==> config.mk <==
export PLATFORM = ihp-sg13g2
export DESIGN_NAME = mem_arbiter_fsm_flat
export DESIGN_NICKNAME = d
export VERILOG_FILES = /design/src/rtl/mem_arbiter_if.sv /design/src/rtl/mem_arbiter_fsm.sv /design/src/flat_wrapper.sv
export SDC_FILE = /design/constraint.sdc
export NUM_CORES = 1
export LEC_CHECK = 0
export BUFFER_PORTS_ARGS = -buffer_cell sg13g2_buf_4
export CAP_MARGIN = 10
export CELL_PAD_IN_SITES_DETAIL_PLACEMENT = 2
export CELL_PAD_IN_SITES_GLOBAL_PLACEMENT = 2
export CORE_ASPECT_RATIO = 1.75
export CORE_MARGIN = 25
export CORE_UTILIZATION = 29
export DETAILED_ROUTE_END_ITERATION = 10
export GPL_TIMING_DRIVEN = 0
export MAX_ROUTING_LAYER = Metal4
export PLACE_DENSITY = 0.82
export SLEW_MARGIN = 20
export SYNTH_ARGS = -nofsm -noshare
export SYNTH_HDL_FRONTEND = slang
export SYNTH_SLANG_ARGS = --single-unit
==> constraint.sdc <==
create_clock -name clk -period 1.5 [get_ports clk]
set_input_delay 0.375 -clock clk [delete_from_list [all_inputs] [get_ports clk]]
set_output_delay 0.375 -clock clk [all_outputs]
set_load 0.03 [all_outputs]
==> src/rtl/mem_arbiter_if.sv <==
// mem_arbiter_if: request, memory and fill bundle for mem_arbiter_fsm.
// crit_valid exists only when CRITICAL_WORD_FIRST_EN is defined.
interface mem_arbiter_if #(
   parameter int LINE_WORDS = 8,
   parameter int ADDR_W     = 16
);
   localparam int WW = $clog2(LINE_WORDS);
   logic              i_miss;
   logic [ADDR_W-1:0] i_miss_addr;
   logic              d_miss;
   logic [ADDR_W-1:0] d_miss_addr;
   logic              d_wr_req;
   logic [ADDR_W-1:0] d_wr_addr;
   logic [15:0]       d_wr_data;
   logic              mem_en;
   logic              mem_wr;
   logic [ADDR_W-1:0] mem_addr;
   logic [15:0]       mem_wdata;
   logic              mem_rvalid;
   logic [15:0]       mem_rdata;
   logic [15:0]       fill_data;
   logic [WW-1:0]     fill_word;
   logic              i_fill_we;
   logic              d_fill_we;
   logic              i_tag_we;
   logic              d_tag_we;
   logic              d_wr_ack;
   logic              stall;
`ifdef CRITICAL_WORD_FIRST_EN
   logic              crit_valid;
`endif
   modport master (
      input  i_miss, i_miss_addr, d_miss, d_miss_addr, d_wr_req, d_wr_addr, d_wr_data,
      input  mem_rvalid, mem_rdata,
`ifdef CRITICAL_WORD_FIRST_EN
      output crit_valid,
`endif
      output mem_en, mem_wr, mem_addr, mem_wdata, fill_data, fill_word,
      output i_fill_we, d_fill_we, i_tag_we, d_tag_we, d_wr_ack, stall
   );
   modport slave (
      output i_miss, i_miss_addr, d_miss, d_miss_addr, d_wr_req, d_wr_addr, d_wr_data,
      output mem_rvalid, mem_rdata,
`ifdef CRITICAL_WORD_FIRST_EN
      input  crit_valid,
`endif
      input  mem_en, mem_wr, mem_addr, mem_wdata, fill_data, fill_word,
      input  i_fill_we, d_fill_we, i_tag_we, d_tag_we, d_wr_ack, stall
   );
endinterface

==> src/rtl/mem_arbiter_fsm.sv <==
// mem_arbiter_fsm: shares one pipelined memory port between I/D line fills and D write-through.
// Define CRITICAL_WORD_FIRST_EN to fetch the missed word first and emit crit_valid.
module mem_arbiter_fsm #(
   parameter int LINE_WORDS = 8,
   parameter int ADDR_W     = 16
) (
   input logic           clk,
   input logic           rst,
   mem_arbiter_if.master bus_io
);
   localparam int WW    = $clog2(LINE_WORDS);
   localparam int OFF_W = WW + 1;
   typedef enum logic [1:0] {IDLE, FILL_ISSUE, FILL_DRAIN, WRITE} state_e;
   state_e            state_q;
   logic [WW-1:0]     issue_cnt_q, recv_cnt_q;
   logic              sel_i_q, sel_d_q;
   logic [ADDR_W-1:0] base_q, mem_addr_q;
   logic [15:0]       mem_wdata_q;
   logic              mem_en_q, mem_wr_q, d_wr_ack_q;
   logic [ADDR_W-1:0] miss_addr_d, base_d;
   logic [WW-1:0]     first_d, next_d, word_d;
   logic              filling, ret, last, fill_go;
`ifdef CRITICAL_WORD_FIRST_EN
   logic [WW-1:0]     start_q;
`endif
   function automatic logic [ADDR_W-1:0] word_addr(input logic [ADDR_W-1:0] b, input logic [WW-1:0] w);
      return b + {{(ADDR_W-OFF_W){1'b0}}, w, 1'b0};
   endfunction
   always_comb begin
      miss_addr_d = bus_io.d_miss ? bus_io.d_miss_addr : bus_io.i_miss_addr;
      base_d      = miss_addr_d & ({ADDR_W{1'b1}} << OFF_W);
      fill_go     = bus_io.d_miss | (bus_io.i_miss & ~bus_io.d_wr_req);
      filling     = (state_q == FILL_ISSUE) | (state_q == FILL_DRAIN);
      ret         = filling & bus_io.mem_rvalid;
      last        = ret & (&recv_cnt_q);
`ifdef CRITICAL_WORD_FIRST_EN
      first_d     = miss_addr_d[OFF_W-1:1];
      next_d      = start_q + issue_cnt_q + WW'(1);
      word_d      = start_q + recv_cnt_q;
`else
      first_d     = '0;
      next_d      = issue_cnt_q + WW'(1);
      word_d      = recv_cnt_q;
`endif
   end
   always_ff @(posedge clk) begin
      if (rst) begin
         state_q     <= IDLE;
         issue_cnt_q <= '0;
         recv_cnt_q  <= '0;
         sel_i_q     <= 1'b0;
         sel_d_q     <= 1'b0;
         base_q      <= '0;
         mem_en_q    <= 1'b0;
         mem_wr_q    <= 1'b0;
         mem_addr_q  <= '0;
         mem_wdata_q <= '0;
         d_wr_ack_q  <= 1'b0;
`ifdef CRITICAL_WORD_FIRST_EN
         start_q     <= '0;
`endif
      end else begin
         mem_en_q    <= 1'b0;
         mem_wr_q    <= 1'b0;
         mem_addr_q  <= '0;
         mem_wdata_q <= '0;
         d_wr_ack_q  <= 1'b0;
         if (ret) recv_cnt_q <= recv_cnt_q + WW'(1);
         case (state_q)
            IDLE: begin
               issue_cnt_q <= '0;
               recv_cnt_q  <= '0;
               sel_d_q     <= bus_io.d_miss;
               sel_i_q     <= fill_go & ~bus_io.d_miss;
               // memory outputs are registered, so the first access is launched from the decision cycle
               if (fill_go) begin
                  state_q    <= FILL_ISSUE;
                  base_q     <= base_d;
                  mem_en_q   <= 1'b1;
                  mem_addr_q <= word_addr(base_d, first_d);
`ifdef CRITICAL_WORD_FIRST_EN
                  start_q    <= first_d;
`endif
               end else if (bus_io.d_wr_req) begin
                  state_q     <= WRITE;
                  mem_en_q    <= 1'b1;
                  mem_wr_q    <= 1'b1;
                  mem_addr_q  <= bus_io.d_wr_addr;
                  mem_wdata_q <= bus_io.d_wr_data;
                  d_wr_ack_q  <= 1'b1;
               end
            end
            FILL_ISSUE: begin
               if (&issue_cnt_q) begin
                  state_q <= last ? IDLE : FILL_DRAIN;
               end else begin
                  issue_cnt_q <= issue_cnt_q + WW'(1);
                  mem_en_q    <= 1'b1;
                  mem_addr_q  <= word_addr(base_q, next_d);
               end
            end
            FILL_DRAIN: state_q <= last ? IDLE : FILL_DRAIN;
            default:    state_q <= IDLE;
         endcase
      end
   end
   assign bus_io.mem_en    = mem_en_q;
   assign bus_io.mem_wr    = mem_wr_q;
   assign bus_io.mem_addr  = mem_addr_q;
   assign bus_io.mem_wdata = mem_wdata_q;
   assign bus_io.d_wr_ack  = d_wr_ack_q;
   assign bus_io.fill_data = ret ? bus_io.mem_rdata : 16'h0;
   assign bus_io.fill_word = ret ? word_d : '0;
   assign bus_io.i_fill_we = ret & sel_i_q;
   assign bus_io.d_fill_we = ret & sel_d_q;
   assign bus_io.i_tag_we  = last & sel_i_q;
   assign bus_io.d_tag_we  = last & sel_d_q;
   assign bus_io.stall     = bus_io.i_miss | bus_io.d_miss | bus_io.d_wr_req | (state_q != IDLE);
`ifdef CRITICAL_WORD_FIRST_EN
   assign bus_io.crit_valid = ret & (recv_cnt_q == '0);
`endif
endmodule
==> src/flat_wrapper.sv <==
// flat-port wrapper written by rule: the top's interface ports become plain ports
module mem_arbiter_fsm_flat 
#(
   parameter int LINE_WORDS = 8,
   parameter int ADDR_W     = 16
)
  (clk, rst, bus_io_i_miss, bus_io_i_miss_addr, bus_io_d_miss, bus_io_d_miss_addr, bus_io_d_wr_req, bus_io_d_wr_addr, bus_io_d_wr_data, bus_io_mem_rvalid, bus_io_mem_rdata, bus_io_mem_en, bus_io_mem_wr, bus_io_mem_addr, bus_io_mem_wdata, bus_io_fill_data, bus_io_fill_word, bus_io_i_fill_we, bus_io_d_fill_we, bus_io_i_tag_we, bus_io_d_tag_we, bus_io_d_wr_ack, bus_io_stall);
  mem_arbiter_if #(.LINE_WORDS(LINE_WORDS), .ADDR_W(ADDR_W)) bus_io_i ();
  input logic clk;
  input logic rst;
  input wire logic [$bits(bus_io_i.i_miss)-1:0] bus_io_i_miss;
  input wire logic [$bits(bus_io_i.i_miss_addr)-1:0] bus_io_i_miss_addr;
  input wire logic [$bits(bus_io_i.d_miss)-1:0] bus_io_d_miss;
  input wire logic [$bits(bus_io_i.d_miss_addr)-1:0] bus_io_d_miss_addr;
  input wire logic [$bits(bus_io_i.d_wr_req)-1:0] bus_io_d_wr_req;
  input wire logic [$bits(bus_io_i.d_wr_addr)-1:0] bus_io_d_wr_addr;
  input wire logic [$bits(bus_io_i.d_wr_data)-1:0] bus_io_d_wr_data;
  input wire logic [$bits(bus_io_i.mem_rvalid)-1:0] bus_io_mem_rvalid;
  input wire logic [$bits(bus_io_i.mem_rdata)-1:0] bus_io_mem_rdata;
  output wire logic [$bits(bus_io_i.mem_en)-1:0] bus_io_mem_en;
  output wire logic [$bits(bus_io_i.mem_wr)-1:0] bus_io_mem_wr;
  output wire logic [$bits(bus_io_i.mem_addr)-1:0] bus_io_mem_addr;
  output wire logic [$bits(bus_io_i.mem_wdata)-1:0] bus_io_mem_wdata;
  output wire logic [$bits(bus_io_i.fill_data)-1:0] bus_io_fill_data;
  output wire logic [$bits(bus_io_i.fill_word)-1:0] bus_io_fill_word;
  output wire logic [$bits(bus_io_i.i_fill_we)-1:0] bus_io_i_fill_we;
  output wire logic [$bits(bus_io_i.d_fill_we)-1:0] bus_io_d_fill_we;
  output wire logic [$bits(bus_io_i.i_tag_we)-1:0] bus_io_i_tag_we;
  output wire logic [$bits(bus_io_i.d_tag_we)-1:0] bus_io_d_tag_we;
  output wire logic [$bits(bus_io_i.d_wr_ack)-1:0] bus_io_d_wr_ack;
  output wire logic [$bits(bus_io_i.stall)-1:0] bus_io_stall;
  assign bus_io_i.i_miss = bus_io_i_miss;
  assign bus_io_i.i_miss_addr = bus_io_i_miss_addr;
  assign bus_io_i.d_miss = bus_io_d_miss;
  assign bus_io_i.d_miss_addr = bus_io_d_miss_addr;
  assign bus_io_i.d_wr_req = bus_io_d_wr_req;
  assign bus_io_i.d_wr_addr = bus_io_d_wr_addr;
  assign bus_io_i.d_wr_data = bus_io_d_wr_data;
  assign bus_io_i.mem_rvalid = bus_io_mem_rvalid;
  assign bus_io_i.mem_rdata = bus_io_mem_rdata;
  assign bus_io_mem_en = bus_io_i.mem_en;
  assign bus_io_mem_wr = bus_io_i.mem_wr;
  assign bus_io_mem_addr = bus_io_i.mem_addr;
  assign bus_io_mem_wdata = bus_io_i.mem_wdata;
  assign bus_io_fill_data = bus_io_i.fill_data;
  assign bus_io_fill_word = bus_io_i.fill_word;
  assign bus_io_i_fill_we = bus_io_i.i_fill_we;
  assign bus_io_d_fill_we = bus_io_i.d_fill_we;
  assign bus_io_i_tag_we = bus_io_i.i_tag_we;
  assign bus_io_d_tag_we = bus_io_i.d_tag_we;
  assign bus_io_d_wr_ack = bus_io_i.d_wr_ack;
  assign bus_io_stall = bus_io_i.stall;
  mem_arbiter_fsm #(.LINE_WORDS(LINE_WORDS), .ADDR_W(ADDR_W)) u_core (.clk(clk), .rst(rst), .bus_io(bus_io_i));
endmodule
# After elaboration in Yosys (flattened, before gate mapping)
# Index checks and enable logic that the tools add are counted.
[classes] mux=18 add_sub_neg=3 n_eq_ne=5 n_reduce_logical=11 bitwise=16
[ops] op="2-to-1 mux 16 bit" n=5
[ops] op="one-hot mux 16 bit (2 select lines)" n=1
[ops] op="adder 16 x 4 -> 16 bit" n=1
[ops] op="bitwise AND 1 bit" n=8
[ops] op="2-to-1 mux 2 bit" n=4
[ops] op="adder 3 x 1 -> 3 bit, second input constant" n=2
[ops] op="2-to-1 mux 3 bit" n=2
[ops] op="one-hot mux 2 bit (3 select lines)" n=1
[ops] op="one-hot mux 3 bit (2 select lines)" n=1
[ops] op="AND reduction 2 bit" n=3
[ops] op="AND reduction 3 bit" n=2
[ops] op="OR 1 bit" n=5
[ops] op="inequality test 2 bit, second input constant" n=2
[ops] op="nonzero test 2 bit" n=2
[ops] op="OR reduction 4 bit" n=1
[ops] op="2-to-1 mux 1 bit" n=3
[ops] op="inequality test 3 x 2 -> 1 bit, second input constant" n=1
[ops] op="NOT 1 bit" n=3
[ops] op="OR reduction 3 bit" n=1
[ops] op="equality test 2 x 1 -> 1 bit, second input constant" n=1
[ops] op="equality test 2 bit, second input constant" n=1
[ops] op="zero test 2 bit" n=1
[ops] op="one-hot mux 1 bit (2 select lines)" n=1
[ops] op="OR reduction 2 bit" n=1
[totals] in_bits=86 out_inout_bits=59 regBits=56 wordCells=63

# Logic depth before layout (Yosys ltp)
# Gate-level depths: netlist of run 1.
[depth] word_depth=7 ltp_mapped=7 ltp_nobuf=4

# Least setup slack after synthesis of run 1
# No wires, ideal clock.
[synth_path] path_kind="register -> output" startpoint="register u_core.state_q[1]" endpoint="output port bus_io_d_tag_we" t_required_ns=1.125 path_buffers=2 arrival_time_ns=1.003 stages_incl_launch_ff=7 setup_slack_ns=0.122 path_cell_list="dfrbpq_1 > xor2_1 > and2_1 > buf_1 > buf_2 > nand2_1 > nor2_1"
[synth_via] elab_chain_len=5 elab_cells_between_ends=6 classes_between="2 x eq/ne; 4 x bitwise"
[synth_lines] element="start: declaration" line="mem_arbiter_fsm.sv:14" text="state_e state_q;"
[synth_lines] element="start signal: assignment" line="mem_arbiter_fsm.sv:95" text="state_q <= last ? IDLE : FILL_DRAIN;"
[synth_lines] element="start signal: assignment" line="mem_arbiter_fsm.sv:102" text="FILL_DRAIN: state_q <= last ? IDLE : FILL_DRAIN;"
[synth_lines] element="equality test 2 x 1 -> 1 bit / equality test 2 bit (equally long branches)" line="mem_arbiter_fsm.sv:33" text="filling = (state_q == FILL_ISSUE) | (state_q == FILL_DRAIN);"
[synth_lines] element="OR 1 bit (*)" line="mem_arbiter_fsm.sv:33"
[synth_lines] element="bitwise AND 1 bit (*)" line="mem_arbiter_fsm.sv:34" text="ret = filling & bus_io.mem_rvalid;"
[synth_lines] element="bitwise AND 1 bit (*)" line="mem_arbiter_fsm.sv:35" text="last = ret & (&recv_cnt_q);"
[synth_lines] element="bitwise AND 1 bit (*)" line="mem_arbiter_fsm.sv:117" text="assign bus_io.d_tag_we = last & sel_d_q;"
[synth_lines] element="end: declaration" line="flat_wrapper.sv:29" text="output wire logic [$bits(bus_io_i.d_tag_we)-1:0] bus_io_d_tag_we;"
# Mark *: on every way between the ends. The rest lies on a longest branch, timed or not.

# Final worst setup path of run 1
[layout_path] startpoint="register u_core.state_q[0]" endpoint="output port bus_io_i_tag_we"
[layout_via] elab_chain_len=5 elab_cells_between_ends=6 classes_between="2 x eq/ne; 4 x bitwise"
[layout_lines] element="equality test 2 x 1 -> 1 bit / equality test 2 bit (equally long branches)" line="mem_arbiter_fsm.sv:33"
[layout_lines] element="OR 1 bit (*)" line="mem_arbiter_fsm.sv:33"
[layout_lines] element="bitwise AND 1 bit (*)" line="mem_arbiter_fsm.sv:34"
[layout_lines] element="bitwise AND 1 bit (*)" line="mem_arbiter_fsm.sv:35"
[layout_lines] element="bitwise AND 1 bit (*)" line="mem_arbiter_fsm.sv:116" text="assign bus_io.i_tag_we = last & sel_i_q;"
[layout_lines] element="end: declaration" line="flat_wrapper.sv:28" text="output wire logic [$bits(bus_io_i.i_tag_we)-1:0] bus_io_i_tag_we;"
# Marked as above.

==> results of run 1 <==
## state kept, by name, summed over array words and instances, names as in the netlist, 2 cells and up
register / flops
u_core.base_q: 12
u_core.recv_cnt_q: 3
u_core.issue_cnt_q: 3
u_core.bus_io.mem_addr: 16
u_core.bus_io.mem_wdata: 16
u_core.state_q: 2
## worst max-delay path by stage
| stage | from | endpoint | slack [ns] | cells after the start |
|---|---|---|---|---|
| finish | u_core.state_q[0] | bus_io_i_tag_we | 0.01 | 8 |
| global route | u_core.state_q[0] | bus_io_i_tag_we | -0.09 | 8 |
| CTS | u_core.state_q[0] | bus_io_fill_word[0] | -0.06 | 10 |
| detailed placement | bus_io_d_miss | u_core.bus_io.mem_wdata[6] | -0.20 | 9 |
| global placement | u_core.state_q[1] | bus_io_i_tag_we | 0.002 | 7 |
| floorplan | u_core.state_q[1] | bus_io_d_tag_we | 0.12 | 6 |
## worst reg2reg max path, stage delays in order (launching register included)
cell      delay, ns
dfrbpq_2       0.19
buf_1          0.08
nor2_2         0.10
and3_1         0.16
buf_8          0.08
buf_2          0.13
nor2b_2        0.16
buf_8          0.09
buf_1          0.15
and2_1         0.12
## cell families (layout without fill, tap and decap cells)
| kind of cell | count (synthesis) | after routing |
|---|---|---|
| other cells | 1 | 56 |
| flops | 56 | 56 |
| xor+xnor | 6 | 6 |
| mux | 12 | 12 |
| buf+inv | 25 | 195 |
| compound gates | 49 | 49 |
| simple gates | 100 | 100 |
## layer usage
| metal | vias up | part of all wire | routed length [microns] | track usage |
|---|---|---|---|---|
| Metal2 | 1028 | 0.63 | 9278 | 0.1841 |
| Metal4 | 0 | 0.011 | 158 | 0 |
| Metal3 | 24 | 0.36 | 5290 | 0.08296 |
| Metal5 | - | 0 | 0 | - |
| Metal1 | 1272 | - | - | - |
## placed cells by master (no fill, tap or decap)
| master | instances |
|---|---|
| a21o_1 | 2 |
| a21oi_1 | 28 |
| a21oi_2 | 1 |
| a22oi_1 | 17 |
| and2_1 | 35 |
| and2_2 | 2 |
| and3_1 | 2 |
| buf_1 | 20 |
| buf_16 | 1 |
| buf_2 | 14 |
| buf_4 | 125 |
| buf_8 | 28 |
| dfrbpq_1 | 54 |
| dfrbpq_2 | 2 |
| inv_1 | 5 |
| inv_2 | 2 |
| mux2_1 | 12 |
| nand2_1 | 27 |
| nand2_2 | 2 |
| nand2b_1 | 2 |
| nand3_1 | 3 |
| nand4_1 | 2 |
| nor2_1 | 13 |
| nor2_2 | 3 |
| nor2b_2 | 2 |
| nor3_1 | 3 |
| o21ai_1 | 1 |
| or2_1 | 3 |
| or3_1 | 1 |
| tiehi | 56 |
| xnor2_1 | 2 |
| xor2_1 | 4 |
## power by group through the flow
stage	clock network, mW	logic, mW	registers (mW)
floorplan	0	0.400	2.35
global placement	0	0.847	2.29
detailed placement	0	0.900	2.29
CTS	0.830	0.972	2.26
global route	0.876	1.16	2.27
finish	0.805	1.08	2.27
## stage by stage
step                hold WS, ns  worst slack, ns  utilization  cells  TNS [ns]
floorplan                0.2778           0.1217            -    304         0
global placement         0.2868         0.002432       0.4525    439         0
detailed placement       0.2918          -0.2002       0.4582    451    -4.178
CTS                      0.3009         -0.05565       0.4804    471  -0.05565
global route             0.3203         -0.09397       0.4952    474   -0.7067
finish                   0.2992          0.01049       0.4952    474         0
## cell type report
class,count,area [sq um]
fill,988,7798
timing repair buffer,162,2350
inverter,7,41.73
clock buffer,9,212.3
tie,56,406.4
multi-input combinational,167,1662
sequential,56,2747
buffer,17,230.4
## timing repair
action,4_1_cts,5_1_grt
cloned,0,0
resized for setup,14,31
pin swaps,3,4
setup endpoints to repair,36,40
setup buffers,12,5
hold buffers,0,0
==> metrics.md, run 1 <==
| Metric | Value |
|---|---|
| Die height | about 220 microns |
| Core ar. | 0.01545 sq mm |
| Area growth syn-to-layout | 65.14% |
| Clock Power Share | 0.194 |
| Final antenna-violating net count | 0 |
| Vias/cell | 4.903 |
| Crit path launch type | register |
| Cell taking the most area after synthesis | dfrbpq_1 |
| Design area | roughly 0.0076 sq mm |
| Total power | approximately 4.1 mW |
| CTS buffer count | 9 |
| RSZ-0062 raised after global routing | yes |
| Reg2reg start | u_core.state_q[1] |
| Crit path required time | about 1.1 ns |
| Synth top area cells | dfrbpq_1 (59%), and2_1 (7.2%), a21oi_1 (5.7%) |
| Tap cells | 0 |
| Vias in the first global route | roughly 2600 |
| Routed wire length | between 10000 and 15000 microns |
| Post-synthesis mux area share | 0.04701 |
| Area share of and/or/nand/nor cells after synthesis | 0.1829 |
| Main combinational cell family by area after synthesis | simple AND/OR/NAND/NOR gates |
| Hold Startpoint | u_core.base_q[12] |
| Synth Cell Area | about 0.0046 sq mm |
| Wirelength per Cell | about 31 microns |
| Clock Sink Count | 56 |
| XOR/XNOR Fraction of Synth Area | 0.01880 |
| Critical Path Max Stage Delay | 0.20 ns |
| Synth cell count leaders | dfrbpq_1 (56), and2_1 (37), a21oi_1 (29), nand2_1 (29), a22oi_1 (17) |
| Hold Fails Final Rpt | 0 |
| Crit Reg-Reg Endpoint | u_core.bus_io.mem_wdata[5] |
| CP Buf/Inv Count | 4 |
| #FFs+latches synth | between 50 and 60 |
| Slowest cell on the critical path | dfrbpq_2 |
| Clk slew on worst S/H paths | around 0.030 ns |
| Register area share after synthesis | 0.5923 |
| Number of H-tree levels | 3 |
| Worst-margin pin slew | approximately 0.23 ns |
| Gate power share | 0.259 |
| Pwr per Cell Area | 541.9 mW/mm^2 |
| Post-layout min period | 1.490 ns |
| Most frequent cell after synthesis | dfrbpq_1 |
| Initial antenna violation count | 0 |
| Horiz. Die Dim | around 150 microns |
| Flop-to-flop setup slack | 0.14 ns |
| Clock Latency Late Sink | 0.18 ns |
| CP most frequent cell | buf_8 |
| Arrival time worst endpoint | between 1 and 1.5 ns |
| Buffers on Ports | around 140 |
| Critical path type | reg -> out |
| YS warnings | 1 |
| HP Class | reg -> reg |
| P_leak | between 500 and 600 nW |
| Complex-gate fraction of the synthesized area | 0.1041 |
| GR Overflow Total | 0 |
| DRT Pass-1 Iters | 4 |
| First DRT Iteration DRCs | 91 |
| Prevailing post-synth register cell | dfrbpq_1 |
| Die area | 0.03161 sq mm |
| Sequential share of power | 0.546 |
| Pins over their fanout limit | 0 |
| CP Capture Type | output pin |
| Final setup vio count | 0 |
| Area share of the largest cell type after synthesis | 0.5923 |
| Crit-path leading delay family | buffers and inverters |
| Final period util | 0.9930 |
| Sequence of cells on the critical path | xor2_1 > buf_1 > and2_2 > buf_8 > buf_16 > nand2_2 > nor2_2 > buf_8 |
| Antenna diodes | 0 |
| Reg2Reg Depth | 9 |
| IO Count | approximately 150 |
| Largest net degree at the start of global routing | 9 |
| Ratio of cells with drive above 1 in the final layout | 0.3840 |
| Switching pwr | 934.7 uW |
| Hold path depth | 2 |
| VDD IR-drop max | roughly 3.5 mV |
| Detailed placer's ending HPWL | about 13000 microns |
| Fin. max-slew vios | 0 |
| P_int | between 3 and 4 mW |
| Net count, final | about 560 |
| Gpl congestion | roughly 0.66 |
| Max cap viols | 0 |
| Placed inst area | ~0.0071 sq mm |
| CTS tree | done |
| Slew Limit Headroom | 0.9063 |
| DR vias | ~2300 |
| Synth cell types | 27 |
| Post-route DRC | 0 |
| Fmax | ~670 MHz |
| Clock root cell | buf_8 |
| Core Rows | 43 |
| Global-route wire length before repair | between 20000 and 25000 microns |
| Hold Path Sink | u_core.base_q[12] |
| Max FO, Critical Path | 8 |
| Switch share | 0.2255 |
| Syn_area_per_cell | ~19 sq um |
| Clock Skew | about 0.0059 ns |
| Initial Utilization | 0.2999 |
| Status | finished, final reports clean |
| Gate Count Post-Synth | between 200 and 250 |
| CTS Buffer Depth | 2 |
| GRT Overall Usage | 0.08847 |
Note: power is estimated with default switching activity, not from simulation.
==> run 2: changes to the inputs <==
--- a/config.mk
+++ b/config.mk
@@ -14,7 +14,6 @@
 export CORE_UTILIZATION = 29
 export DETAILED_ROUTE_END_ITERATION = 10
 export GPL_TIMING_DRIVEN = 0
-export MAX_ROUTING_LAYER = Metal4
 export PLACE_DENSITY = 0.82
 export SLEW_MARGIN = 20
 export SYNTH_ARGS = -nofsm -noshare
==> metrics.md, run 2 (same netlist as run 1, synthesis figures left out) <==
| Metric | Value |
|---|---|
| P_int | 3.197 mW (was 3.210 mW) |
| Largest net degree at the start of global routing | 9 (unchanged) |
| Flop-to-flop setup slack | 0.15 ns (was 0.14 ns) |
| Metal2 Wirelength | 9272 microns (was 9278 microns) |
| Die area | 0.03161 sq mm (unchanged) |
| DP Worst Slack | -0.2002 ns (unchanged) |
| Number of H-tree levels | 3 (unchanged) |
| Placed inst area | 0.007078 sq mm (unchanged) |
| Crit path launch type | register (unchanged) |
| Fmax | 673.6 MHz (was 671.4 MHz) |
| First DRT Iteration DRCs | 93 (was 91) |
| CTS Buffer Depth | 2 (unchanged) |
| Vias in the first global route | 2558 (was 2580) |
| Core Rows | 43 (unchanged) |
| Detailed placer's ending HPWL | 12520 microns (unchanged) |
| Wirelength per Cell | 31.09 microns (was 31.07 microns) |
| Net count, final | 562 (unchanged) |
| Clock Latency Late Sink | 0.18 ns (about the same) |
| Post-route DRC | 0 (unchanged) |
| CP Capture Type | output pin (unchanged) |
| Area growth syn-to-layout | 65.02% (was 65.14%) |
| Post-layout min period | 1.484 ns (was 1.490 ns) |
| Hold path depth | 2 (unchanged) |
| Final setup vio count | 0 (unchanged) |
| Clock Power Share | 0.194 (about the same) |
| P_leak | 541.0 nW (was 540.4 nW) |
| Tap cells | 0 (unchanged) |
| Slew Limit Headroom | 0.9043 (was 0.9063) |
| Pins over their fanout limit | 0 (unchanged) |
| Uppermost routed layer | Metal4 (unchanged) |
| VDD IR-drop max | 3.652 mV (was 3.477 mV) |
| Gpl congestion | 0.5314 (was 0.6594) |
| IO Count | 145 (unchanged) |
| Clock Sink Count | 56 (unchanged) |
| Crit Reg-Reg Endpoint | u_core.base_q[15] (was u_core.bus_io.mem_wdata[5]) |
| Hold Startpoint | u_core.base_q[12] (unchanged) |
| Clk slew on worst S/H paths | 0.03 ns (about the same) |
| Final period util | 0.9896 (was 0.9930) |
| GR Overflow Total | 0 (unchanged) |
| Arrival time worst endpoint | 1.11 ns (about the same) |
| HP Class | reg -> reg (unchanged) |
| Horiz. Die Dim | 145.5 microns (unchanged) |
| Vias/cell | 4.932 (was 4.903) |
| Switching pwr | 928.8 uW (was 934.7 uW) |
| Switch share | 0.2251 (was 0.2255) |
| DR WL Metal4 | 196 microns (was 158 microns) |
| Gate power share | 0.257 (was 0.259) |
| Ratio of cells with drive above 1 in the final layout | 0.3840 (unchanged) |
| Crit path required time | 1.12 ns (about the same) |
| Hold Fails Final Rpt | 0 (unchanged) |
| CTS tree | done (unchanged) |
| GRT Overall Usage | 0.06394 (was 0.08847) |
| Final antenna-violating net count | 0 (unchanged) |
| Pwr per Cell Area | 539.8 mW/mm^2 (was 541.9 mW/mm^2) |
| RSZ-0062 raised after global routing | yes (unchanged) |
| Die height | 217.2 microns (unchanged) |
| Fin. max-slew vios | 0 (unchanged) |
| Initial Utilization | 0.2999 (unchanged) |
| Antenna diodes | 0 (unchanged) |
| Worst Slack Setup Final | 0.01554 ns (was 0.01049 ns) |
| Clock root cell | buf_8 (unchanged) |
| Clock Skew | 0.003444 ns (was 0.005884 ns) |
| Commonest non-fill, non-tap cell in the layout | buf_4 (unchanged) |
| Hold Path Sink | u_core.base_q[12] (unchanged) |
| Critical path type | reg -> out (unchanged) |
| Max FO, Critical Path | 8 (unchanged) |
| Initial antenna violation count | 0 (unchanged) |
| Max cap viols | 0 (unchanged) |
| Design area | 0.007644 sq mm (was 0.007650 sq mm) |
| Most frequent cells in the layout | buf_4 (124), tiehi (56), dfrbpq_1 (54) (was buf_4 (125), tiehi (56), dfrbpq_1 (54)) |
| DRT Pass-1 Iters | 4 (unchanged) |
| Worst-margin pin slew | 0.2401 ns (was 0.2349 ns) |
| Reg2reg start | u_core.state_q[1] (unchanged) |
| Routed wire length | 14740 microns (was 14730 microns) |
| DR vias | 2338 (was 2324) |
| Buffers on Ports | 135 (unchanged) |
| Reg2Reg Depth | 9 (unchanged) |
| CTS buffer count | 9 (unchanged) |
| Global-route wire length before repair | 21260 microns (was 21330 microns) |
| Metal3 Routed Length | 5267 microns (was 5290 microns) |
| Core ar. | 0.01545 sq mm (unchanged) |
| Status | finished, final reports clean (unchanged) |
| Sequential share of power | 0.549 (was 0.546) |
-- run 2: cell count changes in the layout (fill, tap and decap cells not counted) --
cell,delta
buf_4,-1
buf_2,+1
-- run 2: worst max path at each step --
stage                      start                    endpoint  slack [ns]  cells past startpoint
3_3_place_gp   u_core.state_q[1]             bus_io_i_tag_we       0.002                      7
4_1_cts        u_core.state_q[0]         bus_io_fill_word[0]       -0.06                     10
3_5_place_dp       bus_io_d_miss  u_core.bus_io.mem_wdata[6]       -0.20                      9
2_1_floorplan  u_core.state_q[1]             bus_io_d_tag_we        0.12                      6
5_1_grt        u_core.state_q[0]             bus_io_i_tag_we       -0.08                      8
6_report       u_core.state_q[0]             bus_io_i_tag_we        0.02                      8
-- run 2: power groups by stage --
stage,Clock (mW),Sequential (mW),Combinational (mW)
floorplan,0,2.35,0.400
global placement,0,2.29,0.847
detailed placement,0,2.29,0.900
CTS,0.830,2.26,0.972
global route,0.878,2.27,1.15
finish,0.803,2.27,1.06
-- run 2: final cells by class --
| class | instances | area [sq um] |
|---|---|---|
| Buffer | 17 | 230.4 |
| Clock buffer | 9 | 212.3 |
| Fill cell | 989 | 7804 |
| Inverter | 7 | 41.73 |
| Multi-Input combinational cell | 167 | 1662 |
| Sequential cell | 56 | 2747 |
| Tie cell | 56 | 406.4 |
| Timing Repair Buffer | 162 | 2344 |
-- run 2: worst max-delay path, cell delays in order, from the launching register on --
cell and delay [ns]:
dfrbpq_2 0.20, xor2_1 0.12, buf_1 0.09, and2_2 0.13, buf_8 0.09, buf_16 0.07, nand2_2 0.07, nor2_2 0.07
buf_8 0.09
-- run 2: repair_timing --
item	4_1_cts	5_1_grt
setup endpoints to repair	36	40
hold endpoints to repair	0	0
setup buffers	12	5
resized for setup	14	31
hold buffers	0	0
pin swaps	3	4
-- run 2: per-stage QoR --
step	util	power, mW	setup TNS, ns	hold slack [ns]	std cells
5_1_grt	0.4948	4.299	-0.4665	0.3201	474
3_5_place_dp	0.4582	3.191	-4.178	0.2918	451
3_3_place_gp	0.4525	3.134	0	0.2868	439
4_1_cts	0.4804	4.066	-0.05565	0.3009	471
2_1_floorplan	-	2.746	0	0.2778	304
6_report	0.4948	4.127	0	0.2988	474
-- run 2: routing by layer --
metal	global-route usage	vias to the layer above
Metal5	0	-
Metal4	0	0
Metal3	0.08241	35
Metal2	0.1857	1029
Metal1	-	1274
==> run 3: changes to the inputs <==
--- a/config.mk
+++ b/config.mk
@@ -5,16 +5,16 @@
 export SDC_FILE = /design/constraint.sdc
 export NUM_CORES = 1
 export LEC_CHECK = 0
-export BUFFER_PORTS_ARGS = -buffer_cell sg13g2_buf_4
 export CAP_MARGIN = 10
 export CELL_PAD_IN_SITES_DETAIL_PLACEMENT = 2
 export CELL_PAD_IN_SITES_GLOBAL_PLACEMENT = 2
 export CORE_ASPECT_RATIO = 1.75
-export CORE_MARGIN = 25
-export CORE_UTILIZATION = 29
+export CORE_MARGIN = 35
+export CORE_UTILIZATION = 38
 export DETAILED_ROUTE_END_ITERATION = 10
+export DONT_BUFFER_PORTS = 1
 export GPL_TIMING_DRIVEN = 0
-export PLACE_DENSITY = 0.82
+export PLACE_DENSITY = 0.81
 export SLEW_MARGIN = 20
 export SYNTH_ARGS = -nofsm -noshare
 export SYNTH_HDL_FRONTEND = slang
==> metrics.md, run 3 (same netlist as run 1, synthesis figures left out) <==
| Metric | Value |
|---|---|
| Status | finished, final reports clean (unchanged) |
| Arrival time worst endpoint | 1.07 ns (was 1.11 ns) |
| Vias in the first global route | 1985 (was 2558) |
| Final setup vio count | 0 (unchanged) |
| Hold Fails Final Rpt | 0 (unchanged) |
| GRT Overall Usage | 0.05347 (was 0.06394) |
| Clk slew on worst S/H paths | 0.03 ns (about the same) |
| Vias/cell | 5.366 (was 4.932) |
| Reg2Reg Depth | 8 (was 9) |
| CTS tree | done (unchanged) |
| Crit path launch type | register (unchanged) |
| Fmax | 690.4 MHz (was 673.6 MHz) |
| Critical path type | reg -> out (unchanged) |
| Die area | 0.03316 sq mm (was 0.03161 sq mm) |
| Slew Limit Headroom | 0.9112 (was 0.9043) |
| Net count, final | 421 (was 562) |
| Fin. max-slew vios | 0 (unchanged) |
| DR vias | 1787 (was 2338) |
| Tap cells | 0 (unchanged) |
| Post-layout min period | 1.448 ns (was 1.484 ns) |
| Wirelength per Cell | 40.53 microns (was 31.09 microns) |
| Buffers on Ports | 0 (was 135) |
| Clock Latency Late Sink | 0.17 ns (was 0.18 ns) |
| CTS buffer count | 9 (unchanged) |
| Antenna diodes | 0 (unchanged) |
| Hold Path Sink | u_core.bus_io.mem_wdata[14] (was u_core.base_q[12]) |
| IO Count | 145 (unchanged) |
| Total power | 3.736 mW (was 4.127 mW) |
| Clock Sink Count | 56 (unchanged) |
| Placed inst area | 0.005118 sq mm (was 0.007078 sq mm) |
| Clock root cell | buf_8 (unchanged) |
| Clock Skew | 0.002851 ns (was 0.003444 ns) |
| Die height | 216.1 microns (was 217.2 microns) |
| DRT Pass-1 Iters | 4 (unchanged) |
| Hold slack | 0.2838 ns (was 0.2988 ns) |
| Routed wire length | 13500 microns (was 14740 microns) |
| Hold Startpoint | bus_io_d_wr_data[14] (was u_core.base_q[12]) |
| Post-route DRC | 0 (unchanged) |
| Non-Filler Instances | 333 (was 474) |
| Detailed placer's ending HPWL | 11660 microns (was 12520 microns) |
| Horiz. Die Dim | 153.5 microns (was 145.5 microns) |
| Max cap viols | 0 (unchanged) |
| Ratio of cells with drive above 1 in the final layout | 0.1351 (was 0.3840) |
| Commonest non-fill, non-tap cell in the layout | tiehi (was buf_4) |
| Setup tns final | 0 ns (unchanged) |
| Hold path depth | 1 (was 2) |
| Placed cells | 316 (was 451) |
| P_leak | 397.3 nW (was 541.0 nW) |
| Pins over their fanout limit | 0 (unchanged) |
| GR Overflow Total | 0 (unchanged) |
| Core ar. | 0.01161 sq mm (was 0.01545 sq mm) |
| Max FO, Critical Path | 3 (was 8) |
| Final antenna-violating net count | 0 (unchanged) |
| HP Class | in -> reg (was reg -> reg) |
| Crit Reg-Reg Endpoint | u_core.bus_io.mem_wdata[7] (was u_core.base_q[15]) |
| Worst Slack Setup Final | 0.05164 ns (was 0.01554 ns) |
| Design area | 0.005460 sq mm (was 0.007644 sq mm) |
| Largest net degree at the start of global routing | 9 (unchanged) |
| Reg2reg start | u_core.state_q[0] (was u_core.state_q[1]) |
| Pwr per Cell Area | 684.3 mW/mm^2 (was 539.8 mW/mm^2) |
| Area growth syn-to-layout | 17.86% (was 65.02%) |
| Global-route wire length before repair | 18360 microns (was 21260 microns) |
| DP Worst Slack | -0.2086 ns (was -0.2002 ns) |
| Flop-to-flop setup slack | 0.11 ns (was 0.15 ns) |
| CTS Buffer Depth | 2 (unchanged) |
| First DRT Iteration DRCs | 98 (was 93) |
| CP Capture Type | output pin (unchanged) |
| Core Rows | 37 (was 43) |
| Worst-margin pin slew | 0.2227 ns (was 0.2401 ns) |
| Most frequent cells in the layout | tiehi (56), dfrbpq_1 (54), a21oi_1 (29) (was buf_4 (124), tiehi (56), dfrbpq_1 (54)) |
| Gpl congestion | 0.5947 (was 0.5314) |
| VDD IR-drop max | 3.919 mV (was 3.652 mV) |
| Number of H-tree levels | 3 (unchanged) |
| Initial antenna violation count | 0 (unchanged) |
| Final period util | 0.9656 (was 0.9896) |
| Final core occ | 0.4701 (was 0.4948) |
| Crit path required time | 1.12 ns (about the same) |
| Initial Utilization | 0.3988 (was 0.2999) |
## run 3: cell count changes in the layout (fill, tap and decap cells not counted), moves of 3 or more
cell and delta:
buf_4 -123, buf_8 -14, and2_1 -7, and2_2 +7, buf_2 -6, buf_1 +3
## run 3: worst max-delay path, stage by stage, from the launching register on
cell and delay [ns]:
dfrbpq_2 0.20, xor2_1 0.14, buf_1 0.10, buf_1 0.06
buf_1 0.07, buf_2 0.09, nand3_1 0.12, inv_2 0.12
## run 3: report_power, final
group          total (mW)  internal [mW]  switching (mW)
registers            2.35           2.22           0.132
logic               0.602          0.235           0.366
clock network       0.781          0.442           0.339
## run 3: layout make-up
cell class,count,area [sq um]
plain buffers,17,199.6
clock buffers,9,212.3
fillers,762,6154
inverters,7,41.73
multi-input cells,167,1671
flip-flops and latches,56,2747
tie cells,56,406.4
repair buffers,21,181.4
## run 3: worst max path at each step
| stage | from | endpoint | slack [ns] | cells past startpoint |
|---|---|---|---|---|
| after global placement | u_core.state_q[1] | bus_io_i_tag_we | -0.06 | 6 |
| after CTS | u_core.state_q[1] | bus_io_i_tag_we | 0.0007 | 7 |
| after floorplan | u_core.state_q[1] | bus_io_d_tag_we | 0.12 | 6 |
| final | u_core.state_q[0] | bus_io_fill_word[0] | 0.05 | 7 |
| after detailed placement | u_core.state_q[1] | bus_io_i_tag_we | -0.21 | 7 |
| after global routing | u_core.state_q[1] | bus_io_fill_word[0] | -0.02 | 7 |
## run 3: layer usage
layer	vias up	wire, microns	global-route usage
Metal4	0	73	0
Metal3	10	6189	0.08857
Metal2	791	7232	0.1290
Metal5	-	0	0
Metal1	986	-	-
## run 3: repair_timing
action                                  in CTS  in global routing
pin swaps                                    4                  3
setup buffers                                8                  2
gates resized for setup                     13                 13
hold buffers                                 0                  0
endpoints found under the setup margin      39                 27
endpoints found under the hold margin        0                  0
